[src/rtl/uart_rx_bit_timer.sv]
// Oversampling edge/bit timer for the UART receive path.
// Runtime prescale and frame format are latched at frame start; all strobes decode registered counts.
module uart_rx_bit_timer #(
    parameter int PRESCALE_W = 6,
    parameter int BIT_CNT_W  = 4,
    parameter int FRAME_MAX  = 12
) (
    input  logic                  clk,
    input  logic                  rst,
    input  logic                  cnt_en,
    input  logic [PRESCALE_W-1:0] prescale,
    input  logic [1:0]            data_bits,
    input  logic                  par_en,
    input  logic                  stop2,
    output logic [PRESCALE_W-1:0] edge_cnt,
    output logic [BIT_CNT_W-1:0]  bit_cnt,
    output logic                  sample_stb,
    output logic                  mid_stb,
    output logic                  bit_done,
    output logic                  frame_done,
    output logic                  busy,
    output logic                  cfg_err
);

    localparam logic [1:0] ST_IDLE  = 2'd0;
    localparam logic [1:0] ST_COUNT = 2'd1;
    localparam logic [1:0] ST_HOLD  = 2'd2;
    localparam logic [1:0] ST_ERR   = 2'd3;

    logic [1:0]            state;
    logic [PRESCALE_W-1:0] p_lat;
    logic [BIT_CNT_W-1:0]  n_last_lat;
    logic [BIT_CNT_W:0]    n_sum;
    logic [BIT_CNT_W:0]    n_cfg;
    logic [BIT_CNT_W-1:0]  n_last_cfg;
    logic                  prescale_ok;
    logic [PRESCALE_W-1:0] half;

    always_comb begin
        prescale_ok = (prescale[0] == 1'b0)
                   && (prescale >= PRESCALE_W'(4))
                   && (prescale <= PRESCALE_W'(32));
        n_sum = (BIT_CNT_W+1)'(7) + (BIT_CNT_W+1)'(data_bits)
              + (BIT_CNT_W+1)'(par_en) + (BIT_CNT_W+1)'(stop2);
        n_cfg = (n_sum > (BIT_CNT_W+1)'(FRAME_MAX)) ? (BIT_CNT_W+1)'(FRAME_MAX) : n_sum;
        n_cfg = n_cfg - (BIT_CNT_W+1)'(1);
        n_last_cfg = n_cfg[BIT_CNT_W-1:0];
    end

    // Frame length is stored as the index of its last bit, N-1.
    always_ff @(posedge clk) begin
        if (rst) begin
            state      <= ST_IDLE;
            edge_cnt   <= '0;
            bit_cnt    <= '0;
            cfg_err    <= 1'b0;
            p_lat      <= '0;
            n_last_lat <= '0;
        end else if (!cnt_en) begin
            state    <= ST_IDLE;
            edge_cnt <= '0;
            bit_cnt  <= '0;
            cfg_err  <= 1'b0;
        end else begin
            case (state)
                ST_IDLE: begin
                    if (prescale_ok) begin
                        state      <= ST_COUNT;
                        edge_cnt   <= PRESCALE_W'(1);
                        bit_cnt    <= '0;
                        p_lat      <= prescale;
                        n_last_lat <= n_last_cfg;
                    end else begin
                        state   <= ST_ERR;
                        cfg_err <= 1'b1;
                    end
                end
                ST_COUNT: begin
                    if (edge_cnt < p_lat) begin
                        edge_cnt <= edge_cnt + PRESCALE_W'(1);
                    end else if (bit_cnt < n_last_lat) begin
                        bit_cnt  <= bit_cnt + BIT_CNT_W'(1);
                        edge_cnt <= PRESCALE_W'(1);
                    end else begin
                        state    <= ST_HOLD;
                        edge_cnt <= '0;
                        bit_cnt  <= '0;
                    end
                end
                ST_HOLD: begin
                    edge_cnt <= '0;
                    bit_cnt  <= '0;
                end
                default: begin
                    cfg_err <= 1'b1;
                end
            endcase
        end
    end

    always_comb begin
        half       = {1'b0, p_lat[PRESCALE_W-1:1]};
        busy       = (state == ST_COUNT);
        sample_stb = busy && ((edge_cnt == half - PRESCALE_W'(1))
                           || (edge_cnt == half)
                           || (edge_cnt == half + PRESCALE_W'(1)));
        mid_stb    = busy && (edge_cnt == half);
        bit_done   = busy && (edge_cnt == p_lat);
        frame_done = bit_done && (bit_cnt == n_last_lat);
    end

endmodule

[config.mk]
export PLATFORM = asap7
export DESIGN_NAME = uart_rx_bit_timer
export DESIGN_NICKNAME = d
export VERILOG_FILES = /design/src/rtl/uart_rx_bit_timer.sv
export SDC_FILE = /design/constraint.sdc
export NUM_CORES = 1
export LEC_CHECK = 0
export BUFFER_PORTS_ARGS = -buffer_cell BUFx4_ASAP7_75t_R
export CORE_MARGIN = 0.5
export CORE_UTILIZATION = 45
export CORNER = TC
export CTS_CLUSTER_SIZE = 14
export DETAILED_ROUTE_END_ITERATION = 7
export PLACE_DENSITY = 0.67
export SLEW_MARGIN = 15
export SYNTH_ARGS = -nofsm -noshare
export SYNTH_HDL_FRONTEND = slang
export SYNTH_SLANG_ARGS = --single-unit
[constraint.sdc]
# times in ps, capacitances in fF
create_clock -name clk -period 860 [get_ports clk]
set_clock_uncertainty 20 [all_clocks]
set_input_delay 172 -clock clk [delete_from_list [all_inputs] [get_ports clk]]
set_output_delay 172 -clock clk [all_outputs]
set_load 2 [all_outputs]
== Yosys cells after proc, flatten, opt, wreduce, memory -nomap -nowiden ==
Index checks and enable logic that the tools add are counted.

* Add/subtract/negate cells: 8
* $lt $le $gt $ge: 5
* Eq/ne operators: 11
* Mux-type cells: 15
* Bitwise operators: 3
* Reduce and logical (&&, ||, !) cells: 18

{| class="wikitable"
|+ Operators with widths
! operator !! count
|-
| $eq 6x6->1 || 3
|-
| $pmux 6 s3 || 1
|-
| $mux 4 || 4
|-
| $mux 6 || 2
|-
| $pmux 4 s3 || 1
|-
| $reduce_and 3->1 || 3
|-
| $ne 2x2->1 const B || 4
|-
| $add 5x1->6 const B || 1
|-
| $add 6x1->6 const B || 1
|-
| $eq 6x5->1 || 1
|-
| $ge 6x3->1 const B || 1
|-
| $le 6x6->1 const B || 1
|-
| $logic_and 1x1->1 || 6
|-
| $lt 6x6->1 || 1
|-
| $mux 2 || 3
|-
| $sub 5x1->6 const B || 1
|-
| $add 4x1->5 || 1
|-
| $add 5x1->5 || 1
|-
| $gt 5x4->1 const B || 1
|-
| $add 3x2->4 const A || 1
|-
| $add 4x1->4 const B || 1
|-
| $eq 4x4->1 || 1
|-
| $lt 4x4->1 || 1
|-
| $pmux 2 s2 || 1
|-
| other kinds (12) || 18
|}

* Flip-flop bits (word level): 23
* Word-level logic and storage cells: 66

== Depth between registers and ports, before layout ==
Gate-level depths: netlist of the first run.

* Depth in word-level cells: 6
* Gate-level depth with buffers: 8
* Mapped depth without buffers: 6

== Worst setup path after synthesis of the first run ==
No wires, ideal clock.

* Kind: register -> output
* From: register state[0]
* To: output sample_stb
* Arrival: 241.7 ps
* Required time: 668.0 ps
* Path slack: 426.3 ps
* Stages on the path, launching flop included: 7
* Buffers on the path: 0
* Cell sequence: DFFHQNx1 INVx1 NAND2x1 INVx2 AND5x1 AND4x1 OR3x1

* Longest elaborated chain between the ends: 2

{| class="wikitable"
|+ Ends and longest elaborated chain
! element !! RTL line !! text
|-
| from (decl) || 30 || <nowiki>logic [1:0] state;</nowiki>
|-
| from (signal assigned) || 53 || <nowiki>state <= ST_IDLE;</nowiki>
|-
| from (signal assigned) || 60 || <nowiki>state <= ST_IDLE;</nowiki>
|-
| from (signal assigned) || 68 || <nowiki>state <= ST_COUNT;</nowiki>
|-
| $eq 2x1->1 || 103 || <nowiki>busy = (state == ST_COUNT);</nowiki>
|-
| named net busy || 21 || <nowiki>output logic busy,</nowiki>
|-
| $logic_and 1x1->1 || 104 || <nowiki>sample_stb = busy && ((edge_cnt == half - PRESCALE_W'(1))</nowiki>
|-
| to (decl) || 17 || <nowiki>output logic sample_stb,</nowiki>
|}

The timed path passes the listed nets, and every way through them passes these cells.

== Worst setup path in the final report of the first run ==
* From: register p_lat[1]
* To: output sample_stb

* Longest elaborated chain between the ends: 5
* Elaborated cells on any way between the ends: 8
* Those cells by class: add/sub: 2; eq/ne: 3; reduce/logical: 3

{| class="wikitable"
|+ Ends and longest elaborated chain
! element !! RTL line !! text
|-
| from (decl) || 31 || <nowiki>logic [PRESCALE_W-1:0] p_lat;</nowiki>
|-
| from (signal assigned) || 71 || <nowiki>p_lat <= prescale;</nowiki>
|-
| $sub 5x1->6 || 104 ||
|-
| $eq 6x6->1 || 104 ||
|-
| $logic_or 1x1->1 || 105 || <nowiki>|| (edge_cnt == half)</nowiki>
|-
| $logic_or 1x1->1 (*) || 106 || <nowiki>|| (edge_cnt == half + PRESCALE_W'(1)));</nowiki>
|-
| $logic_and 1x1->1 (*) || 104 ||
|}

Every way passes the cells marked *; elsewhere a longest branch is shown, timed or not.

==> summary.txt, run 1 <==
Floorplan
  – Die Y: 8.60 um
  – Core area: 57.2 um^2
  – Initial Util: 45.5%
  – Die area: 74.0 um^2
  – Die Wd: 8.60 um
  – FP Rows: 28
  – # IOs: 29

STA
  – Least-Margin Pin Slew: 153 ps
  – Worst slew margin: 52.2%
  – Fin crit share: 62.1%
  – Fin crit period: 534 ps
  – WHS: 45.6 ps
  – RSZ-0062 raised after global routing: false
  – Setup TNS Final: 0 ps
  – Max frequency: 1870 MHz
  – Final setup viols: 0
  – Setup WS post-layout: 326 ps
  – Max-slew violation count: 0
  – Hold Vio Cnt, Final: 0

Drt
  – Drt pass-1 iters: 3
  – Post-route antenna net violation count: 0
  – # DRC: 0
  – Wirelength per Cell: 1.51 um
  – WL M2: 198 um
  – Final WL: 431 um
  – Vias post-DR: 1841
  – M4 WL: 20 um
  – Vias per Instance: 6.44
  – DR WL M3: 202 um
  – 1st-iter DRT viols: 34

Clock tree
  – Number of CTS-inserted buffers: 3
  – Cts repair resizes: 0
  – TritonCTS Sinks: 23
  – Post-CTS setup buffers: 0
  – Clock root cell: BUFx2
  – Clock Tree Buf Depth: 2
  – Worst skew pair latency: 51 ps
  – Clk pin slew, worst setup/hold paths: 44 ps
  – CTS tree: done
  – Htree depth: 1
  – Hold buffers post-CTS: 0

Finish
  – Number of diodes: 0
  – Most common cell after layout, fill and taps aside: BUFx4
  – Final Cell Area: 29.3 um^2
  – Area added between synthesis and finish: 12.6%
  – Layout Nets: 245
  – Fillers: 319
  – Share of layout cells above drive strength 1: 40.0%
  – Commonest cells after routing, fill and taps aside: 28 x BUFx4, 25 x NAND2x1, 24 x INVx1
  – Post-Layout Cell Count: 286

GRT
  – All-layer global routing usage: 7.52%
  – Number of global-route vias before repair: 1710
  – Overflow after GRT: 0
  – Largest net degree at the start of global routing: 20
  – First-pass GRT wire length: 742 um

Synthesis
  – Mean Syn Cell Area: 0.123 um^2
  – Flops & latches, synth: 23
  – Gate Count Post-Synth: 211
  – Largest cells by area after synthesis: DFFHQNx1 26%, OA211x2 9.0%, XNOR2x2 8.6%
  – Syn Nets: 225
  – Share of the synthesized area in the top cell type: 25.8%
  – Synthesis Warnings: 1
  – Netlist cell types: 36
  – Sequential-to-total area share from yosys stat: 25.8%
  – Largest area contributor in the netlist: DFFHQNx1
  – Mapped Area: 26.0 um^2

Place
  – Number of port buffers: 28
  – GPL Wtd Cong: 0.499
  – Detailed Place HPWL: 346 um
  – Post-DP Area: 28.9 um^2
  – Pre-CTS setup slack: 390 ps
  – Placed cells: 282

Worst setup path
  – Worst EP arrival: 342 ps
  – CP max FO: 9
  – Reg2reg end: bit_cnt[0]$_SDFFE_PP0P_
  – Flop2flop setup slack: 536 ps
  – Worst Path Required: 668 ps
  – CP Launch Point: p_lat[1]$_SDFFE_PP0P_
  – CP Launch Type: flop
  – Setup crit end kind: output port
  – WS Path Type: flop to output port
  – Worst setup path endpoint: sample_stb
  – RR Startpoint: p_lat[2]$_SDFFE_PP0P_
  – Reg2reg path depth: 6

Power
  – Pwr dens: 2570 nW/um^2
  – Peak supply drop: 0.000636 V
  – Lkg Pwr: 28.2 nW

Hold path
  – Path type of the worst min-delay path: flop to flop

Run
  – Max Cap Viol: 0

Outcome
  – Status: completed
logic make-up (layout without fill, tap and decap cells):
kind of cell / count (synthesis) / count (layout) / synth area share (%)
xor gates and xnor gates: 18 / 18 / 11.2
AOI/OAI and AO/OA: 49 / 49 / 21.8
and+or+nand+nor: 79 / 79 / 29.1
adders and majority gates: 1 / 1 / 0.785
buffers and inverters: 41 / 60 / 11.3
DFF: 23 / 23 / 25.8
state kept, by name (all words and copies together), names as in the netlist:
name and cells:
bit_cnt 4, cfg_err 1, edge_cnt 6, n_last_lat 4, p_lat 6, state 2
layout make-up:
type | instances | area [um^2] | area share (%)
clock buffer | 4 | 0.423 | 1.44
sequential | 23 | 6.71 | 22.9
multi-input combinational | 147 | 16.4 | 55.9
timing repair buffer | 28 | 2.86 | 9.76
tap | 56 | 1.63 | 5.57
inverter | 28 | 1.30 | 4.43
critical path, stage by stage, from the launching register on:
cell,delay (ps)
DFFHQNx1,96
AND4x1,51
INVx1,11
AND3x1,16
OR3x1,28
OA211x2,35
OR3x1,27
BUFx4,27
per-stage QoR:
step	utilization [%]	power (mW)
global route	51.2	0.0772
floorplan	-	0.0543
global placement	50.5	0.0580
CTS	51.2	0.0755
detailed placement	50.5	0.0580
finish	51.2	0.0753
worst min path at each step:
stage / from / endpoint / slack, ps / cells after the start
4_1_cts: p_lat[0]$_SDFFE_PP0P_ / p_lat[0]$_SDFFE_PP0P_ / 45 / 2
5_1_grt: cfg_err$_SDFFE_PP0P_ / cfg_err$_SDFFE_PP0P_ / 48 / 2
3_3_place_gp: p_lat[0]$_SDFFE_PP0P_ / p_lat[0]$_SDFFE_PP0P_ / 47 / 2
6_report: p_lat[0]$_SDFFE_PP0P_ / p_lat[0]$_SDFFE_PP0P_ / 46 / 2
3_5_place_dp: p_lat[0]$_SDFFE_PP0P_ / p_lat[0]$_SDFFE_PP0P_ / 47 / 2
2_1_floorplan: p_lat[0]$_SDFFE_PP0P_ / p_lat[0]$_SDFFE_PP0P_ / 44 / 2
report_power, final:
part	switching (mW)	internal [mW]	total, mW
combinational	0.00991	0.0114	0.0213
sequential	0.00223	0.0330	0.0353
clock	0.0102	0.00849	0.0187
total	0.0224	0.0529	0.0753
layer usage:
| layer | part of all wire (%) | global-route usage [%] | up-vias |
|---|---|---|---|
| M1 | - | - | 762 |
| M2 | 46 | 19.4 | 991 |
| M3 | 47 | 14.1 | 67 |
| M4 | 4.6 | 0.935 | 21 |
| M5 | 2.3 | 2.01 | 0 |
| M6 | 0 | 0 | 0 |
| M7 | 0 | 0 | - |
cell usage after synthesis:
cell type   n
AO22x1      3
BUFx12f     1
BUFx2       4
AOI211x1    1
OA31x2      1
OA211x2    20
OR3x1      10
AND5x2      1
NOR3x1      2
OR4x1       5
AND2x2     10
BUFx6f      6
INVx2       3
OA21x2      5
AND4x1      7
NAND2x1    25
AO21x1      9
BUFx3       1
AND5x1      3
INVx3       1
AOI21x1     3
OAI21x1     4
AND3x1      9
XNOR2x1     2
BUFx4f      1
NOR2x1      3
XNOR2x2    14
OR5x1       1
INVx1      24
OR2x2       2
OAI22x1     1
FAx1        1
XOR2x2      2
AND4x2      1
DFFHQNx1   23
AOI22x1     2
Power figures use the tool's default switching activity.
==> inputs of run 2 (changes only) <==
--- a/config.mk
+++ b/config.mk
@@ -11,7 +11,7 @@
 export CORNER = TC
 export CTS_CLUSTER_SIZE = 14
 export DETAILED_ROUTE_END_ITERATION = 7
-export PLACE_DENSITY = 0.67
+export PLACE_DENSITY = 0.69
 export SLEW_MARGIN = 15
 export SYNTH_ARGS = -nofsm -noshare
 export SYNTH_HDL_FRONTEND = slang
==> constraint.sdc (replaced) <==
# times in ps, capacitances in fF
create_clock -name clk -period 440 [get_ports clk]
set_clock_uncertainty 20 [all_clocks]
set_input_delay 88 -clock clk [delete_from_list [all_inputs] [get_ports clk]]
set_output_delay 88 -clock clk [all_outputs]
set_load 2 [all_outputs]
==> run 2 against run 1 <==
Compared with the run above: first-iteration DRC count rose by 59%; power rose by 83%; global-route usage fell by 0.090 points; clock power rose by 44%; utilization rose by 0.15 points; count of clock-buffer cells in the layout did not move; combinational power rose by 96%; die area did not move; cell count rose by 0.35%; register-to-register slack got worse by 400 ps; largest cell class unchanged; largest power group unchanged.
==> summary.txt, run 2 (same netlist as run 1, synthesis figures left out) <==
Place
  – Pre-CTS setup slack: 57.9 ps
  – Detailed Place HPWL: 337 um
  – GPL Wtd Cong: 0.497
  – Post-DP Area: 29.0 um^2
  – Number of port buffers: 28

Worst setup path
  – Worst setup path endpoint: sample_stb
  – Reg2reg end: bit_cnt[0]$_SDFFE_PP0P_
  – Slowest CP cell: DFFHQNx2
  – CP Launch Point: p_lat[3]$_SDFFE_PP0P_
  – RR Startpoint: p_lat[2]$_SDFFE_PP0P_
  – Critical path cell sequence: OR4x1, OR4x1, INVx1, OR3x1, AND4x1, OR3x1, BUFx4
  – Slowest stage delay, CP: 87 ps
  – Reg2reg path depth: 6
  – CP Launch Type: flop
  – Flop2flop setup slack: 136 ps
  – Worst Path Required: 332 ps
  – Setup crit end kind: output port
  – CP max FO: 10
  – WS Path Type: flop to output port
  – Worst EP arrival: 322 ps

GRT
  – Largest net degree at the start of global routing: 20
  – Overflow after GRT: 0
  – Number of global-route vias before repair: 1765
  – First-pass GRT wire length: 742 um
  – All-layer global routing usage: 7.43%

Clock tree
  – Clock root cell: BUFx2
  – Number of CTS-inserted buffers: 3
  – Worst skew pair latency: 48 ps
  – Htree depth: 1
  – Clock Tree Buf Depth: 2
  – TritonCTS Sinks: 23
  – CTS tree: done
  – Clk pin slew, worst setup/hold paths: 37 ps
  – Hold buffers post-CTS: 0
  – Post-CTS setup buffers: 0

Power
  – Sw Share: 30.0%
  – Peak supply drop: 0.00135 V
  – P_int: 96.5 uW
  – Lkg Pwr: 28.5 nW
  – Total power: 138 uW
  – Pwr dens: 4690 nW/um^2
  – Combinational Power Share: 30.3%
  – P_sw: 41.3 uW
  – Sequential share of power: 50.2%
  – Clock share of power: 19.6%

STA
  – Fin crit period: 430 ps
  – Least-Margin Pin Slew: 73.2 ps
  – Setup TNS Final: 0 ps
  – Max frequency: 2330 MHz
  – Max-slew violation count: 0
  – Fin crit share: 97.6%
  – Final setup viols: 0
  – Setup WS post-layout: 10.5 ps
  – Worst slew margin: 77.1%
  – Hold Vio Cnt, Final: 0
  – RSZ-0062 raised after global routing: false

Drt
  – 1st-iter DRT viols: 54
  – # DRC: 0
  – Vias per Instance: 6.41
  – Drt pass-1 iters: 2
  – Post-route antenna net violation count: 0
  – Final WL: 412 um
  – Wirelength per Cell: 1.44 um
  – M4 WL: 20 um
  – WL M2: 188 um
  – Vias post-DR: 1839
  – DR WL M3: 192 um

Finish
  – Largest regs: edge_cnt x6, p_lat x6
  – Most common cell after layout, fill and taps aside: BUFx4
  – Commonest cells after routing, fill and taps aside: 28 x BUFx4, 24 x INVx1, 24 x NAND2x1
  – Share of layout cells above drive strength 1: 42.9%
  – Final Cell Area: 29.4 um^2
  – Layout Nets: 246
  – Number of diodes: 0
  – Fillers: 314
  – Util after Layout: 51.4%
  – Area added between synthesis and finish: 12.9%

Hold path
  – Path type of the worst min-delay path: flop to flop

Floorplan
  – Initial Util: 45.5%
  – Die Y: 8.60 um
  – Die area: 74.0 um^2
  – Die Wd: 8.60 um
  – Core area: 57.2 um^2
  – FP Rows: 28
  – # IOs: 29

Outcome
  – Status: completed

Run
  – Max Cap Viol: 0
-- run 2: final cells by class --
class                           count  area, um^2  share of cell area (%)
Timing Repair Buffer               29        2.95                    10.0
Inverter                           28        1.30                    4.42
Sequential cell                    23        6.78                    23.1
Clock buffer                        4       0.292                   0.993
Tap cell                           56        1.63                    5.56
Multi-Input combinational cell    147        16.4                    55.9
-- run 2: per-stage QoR --
stage | instances | hold slack (ps)
finish | 287 | 45.4
global route | 287 | 48.2
CTS | 287 | 45.3
detailed placement | 283 | 47.0
global placement | 283 | 47.5
floorplan | 211 | 43.9
-- run 2: worst min path at each step --
stage / startpoint / end / slack, ps / depth (start not counted)
after detailed placement: p_lat[0]$_SDFFE_PP0P_ / p_lat[0]$_SDFFE_PP0P_ / 47 / 2
after global placement: p_lat[0]$_SDFFE_PP0P_ / p_lat[0]$_SDFFE_PP0P_ / 47 / 2
after global routing: p_lat[0]$_SDFFE_PP0P_ / p_lat[0]$_SDFFE_PP0P_ / 48 / 2
final: cfg_err$_SDFFE_PP0P_ / cfg_err$_SDFFE_PP0P_ / 45 / 2
after CTS: p_lat[0]$_SDFFE_PP0P_ / p_lat[0]$_SDFFE_PP0P_ / 45 / 2
after floorplan: p_lat[0]$_SDFFE_PP0P_ / p_lat[0]$_SDFFE_PP0P_ / 44 / 2
-- run 2: repair_timing --
item                       CTS  global route
setup endpoints to repair    2             2
gates resized for setup      2             4
pin swaps                    0             0
-- run 2: layer usage --
layer	vias up	global-route usage [%]	share of wire, %
M4	24	1.59	4.9
M2	971	18.8	46
M7	-	0	0
M3	80	13.9	47
M5	0	1.67	2.4
M1	764	-	-
M6	0	0	0
-- run 2: power groups by stage --
stage	clock (mW)	sequential [mW]	combinational [mW]
global route	0.0290	0.0694	0.0438
finish	0.0270	0.0691	0.0417
detailed placement	0	0.0717	0.0415
floorplan	0	0.0693	0.0369
global placement	0	0.0717	0.0414
CTS	0.0274	0.0690	0.0417
-- run 2: worst max-delay path, delay by kind of cell, from the launching register on --
family | cells | cell delay [ps]
buffers and inverters | 2 | 33
AND/OR/NAND/NOR | 5 | 152
flip-flops | 1 | 87
==> inputs of run 3 (changes only) <==
--- a/config.mk
+++ b/config.mk
@@ -6,6 +6,7 @@
 export NUM_CORES = 1
 export LEC_CHECK = 0
 export BUFFER_PORTS_ARGS = -buffer_cell BUFx4_ASAP7_75t_R
+export CORE_ASPECT_RATIO = 1.75
 export CORE_MARGIN = 0.5
 export CORE_UTILIZATION = 45
 export CORNER = TC
==> run 3 against run 2 <==
Compared with the run above: hold slack better by 0.40 ps; cell count up 8.4%; flip-flop and latch count is the same; global-route usage increased by 1.2 points; power grew 1.7%; cell area rose by 3.4%; worst setup slack better by 0.39 ps; count of clock-buffer cells in the layout unchanged; sequential share of layout area down 0.91 points; register-to-register slack got worse by 2 ps.
==> summary.txt, run 3 (same netlist as run 1, synthesis figures left out) <==
Outcome
  – Status: completed

Run
  – Max Cap Viol: 0

GRT
  – Largest net degree at the start of global routing: 15
  – All-layer global routing usage: 8.64%
  – Overflow after GRT: 0
  – First-pass GRT wire length: 809 um
  – Number of global-route vias before repair: 1851

Hold path
  – Min-delay src: cfg_err$_SDFFE_PP0P_
  – End of the worst hold path: cfg_err$_SDFFE_PP0P_
  – Path type of the worst min-delay path: flop to flop
  – Hold depth: 2

Drt
  – Wirelength per Cell: 1.60 um
  – Vias per Instance: 6.12
  – Drt pass-1 iters: 2
  – Post-route antenna net violation count: 0
  – Final WL: 498 um
  – Vias post-DR: 1904
  – # DRC: 0
  – 1st-iter DRT viols: 31

Finish
  – Largest regs: edge_cnt x6, p_lat x6
  – Layout Nets: 252
  – Area added between synthesis and finish: 16.8%
  – Share of layout cells above drive strength 1: 42.6%
  – Fillers: 320
  – Most common cell after layout, fill and taps aside: BUFx4
  – Number of diodes: 0
  – Commonest cells after routing, fill and taps aside: 28 x BUFx4, 25 x NAND2x1, 24 x INVx1
  – Post-Layout Cell Count: 311

Floorplan
  – # IOs: 29
  – FP Rows: 37
  – Die Y: 11.1 um
  – Die Wd: 6.75 um
  – Core area: 56.6 um^2
  – Die area: 74.6 um^2
  – Initial Util: 45.9%

Place
  – Detailed Place HPWL: 404 um
  – Number of port buffers: 28
  – Placed cells: 304
  – GPL Wtd Cong: 0.501

Clock tree
  – Number of CTS-inserted buffers: 3
  – CTS tree: done
  – Clk pin slew, worst setup/hold paths: 39 ps
  – Hold buffers post-CTS: 0
  – TritonCTS Sinks: 23
  – Clock Tree Buf Depth: 2
  – Worst skew pair latency: 49 ps
  – Clock root cell: BUFx2
  – Htree depth: 1

STA
  – Fin crit share: 97.5%
  – Hold Vio Cnt, Final: 0
  – Final setup viols: 0
  – Fin crit period: 429 ps
  – Setup TNS Final: 0 ps
  – Least-Margin Pin Slew: 72.3 ps
  – Max frequency: 2330 MHz
  – Max-slew violation count: 0
  – Worst slew margin: 77.4%
  – RSZ-0062 raised after global routing: false

Worst setup path
  – Flop2flop setup slack: 134 ps
  – Reg2reg path depth: 5
  – CP Launch Type: flop
  – Worst EP arrival: 321 ps
  – Worst Path Required: 332 ps
  – Reg2reg end: bit_cnt[1]$_SDFFE_PP0P_
  – RR Startpoint: p_lat[4]$_SDFFE_PP0P_
  – Setup crit end kind: output port
  – CP Launch Point: p_lat[4]$_SDFFE_PP0P_
  – WS Path Type: flop to output port
  – CP max FO: 7

Power
  – Peak supply drop: 0.00205 V
  – Pwr dens: 4610 nW/um^2
  – Lkg Pwr: 29.5 nW
run 3: cell count changes in the layout (fill, tap and decap cells not counted):
cell      previous run  this run
DFFHQNx2             5         2
DFFHQNx1            18        21
NAND2x1             24        25
NAND2x2              1         0
BUFx6f               0         1
BUFx3                1         6
run 3: worst max-delay path, cell delays in order, from the launching register on:
cell	delay (ps)
DFFHQNx1	85
AND4x1	44
INVx1	10
AND3x1	16
OR3x1	27
OA211x2	35
OR3x1	27
BUFx4	27
run 3: per-layer routing:
metal / part of all wire [%] / GRT usage [%] / wire length [um] / vias up
M1: - / - / - / 777
M2: 33 / 15.9 / 165 / 1044
M3: 59 / 20.4 / 293 / 69
M4: 4.4 / 1.30 / 22 / 14
M5: 3.4 / 3.41 / 17 / 0
M6: 0 / 0 / 0 / 0
M7: 0 / 0 / 0 / -
run 3: repair_timing:
action / in CTS / in global routing
resized for setup: 1 / 1
setup buffers: 0 / 3
endpoints found under the setup margin: 1 / 1
run 3: worst max-delay path by stage:
stage | cells past startpoint | to
after floorplan | 6 | sample_stb
after global placement | 7 | sample_stb
after detailed placement | 7 | sample_stb
after CTS | 7 | sample_stb
after global routing | 7 | sample_stb
final | 7 | sample_stb
run 3: area by class of cell:
cell class / instances / area (um^2) / area share, %
timing repair buffer: 35 / 3.53 / 11.6
inverter: 28 / 1.30 / 4.27
sequential: 23 / 6.74 / 22.2
tap: 74 / 2.16 / 7.10
clock buffer: 4 / 0.292 / 0.960
multi-input combinational: 147 / 16.4 / 53.9
run 3: power breakdown:
group | internal, mW | switching [mW] | total, mW
Clock | 0.00930 | 0.0186 | 0.0279
Combinational | 0.0233 | 0.0205 | 0.0438
Sequential | 0.0647 | 0.00362 | 0.0683
run 3: metrics by stage:
step	hold WS [ps]	worst slack [ps]	area [um^2]	utilization [%]	power, mW
after floorplan	43.9	90.3	26.0	-	0.106
after global placement	47.4	59.1	29.8	52.6	0.114
after detailed placement	47.3	57.6	29.8	52.6	0.114
after CTS	45.9	2.59	30.1	53.2	0.140
after global routing	48.6	0.712	30.4	53.6	0.145
final	45.8	10.9	30.4	53.6	0.140
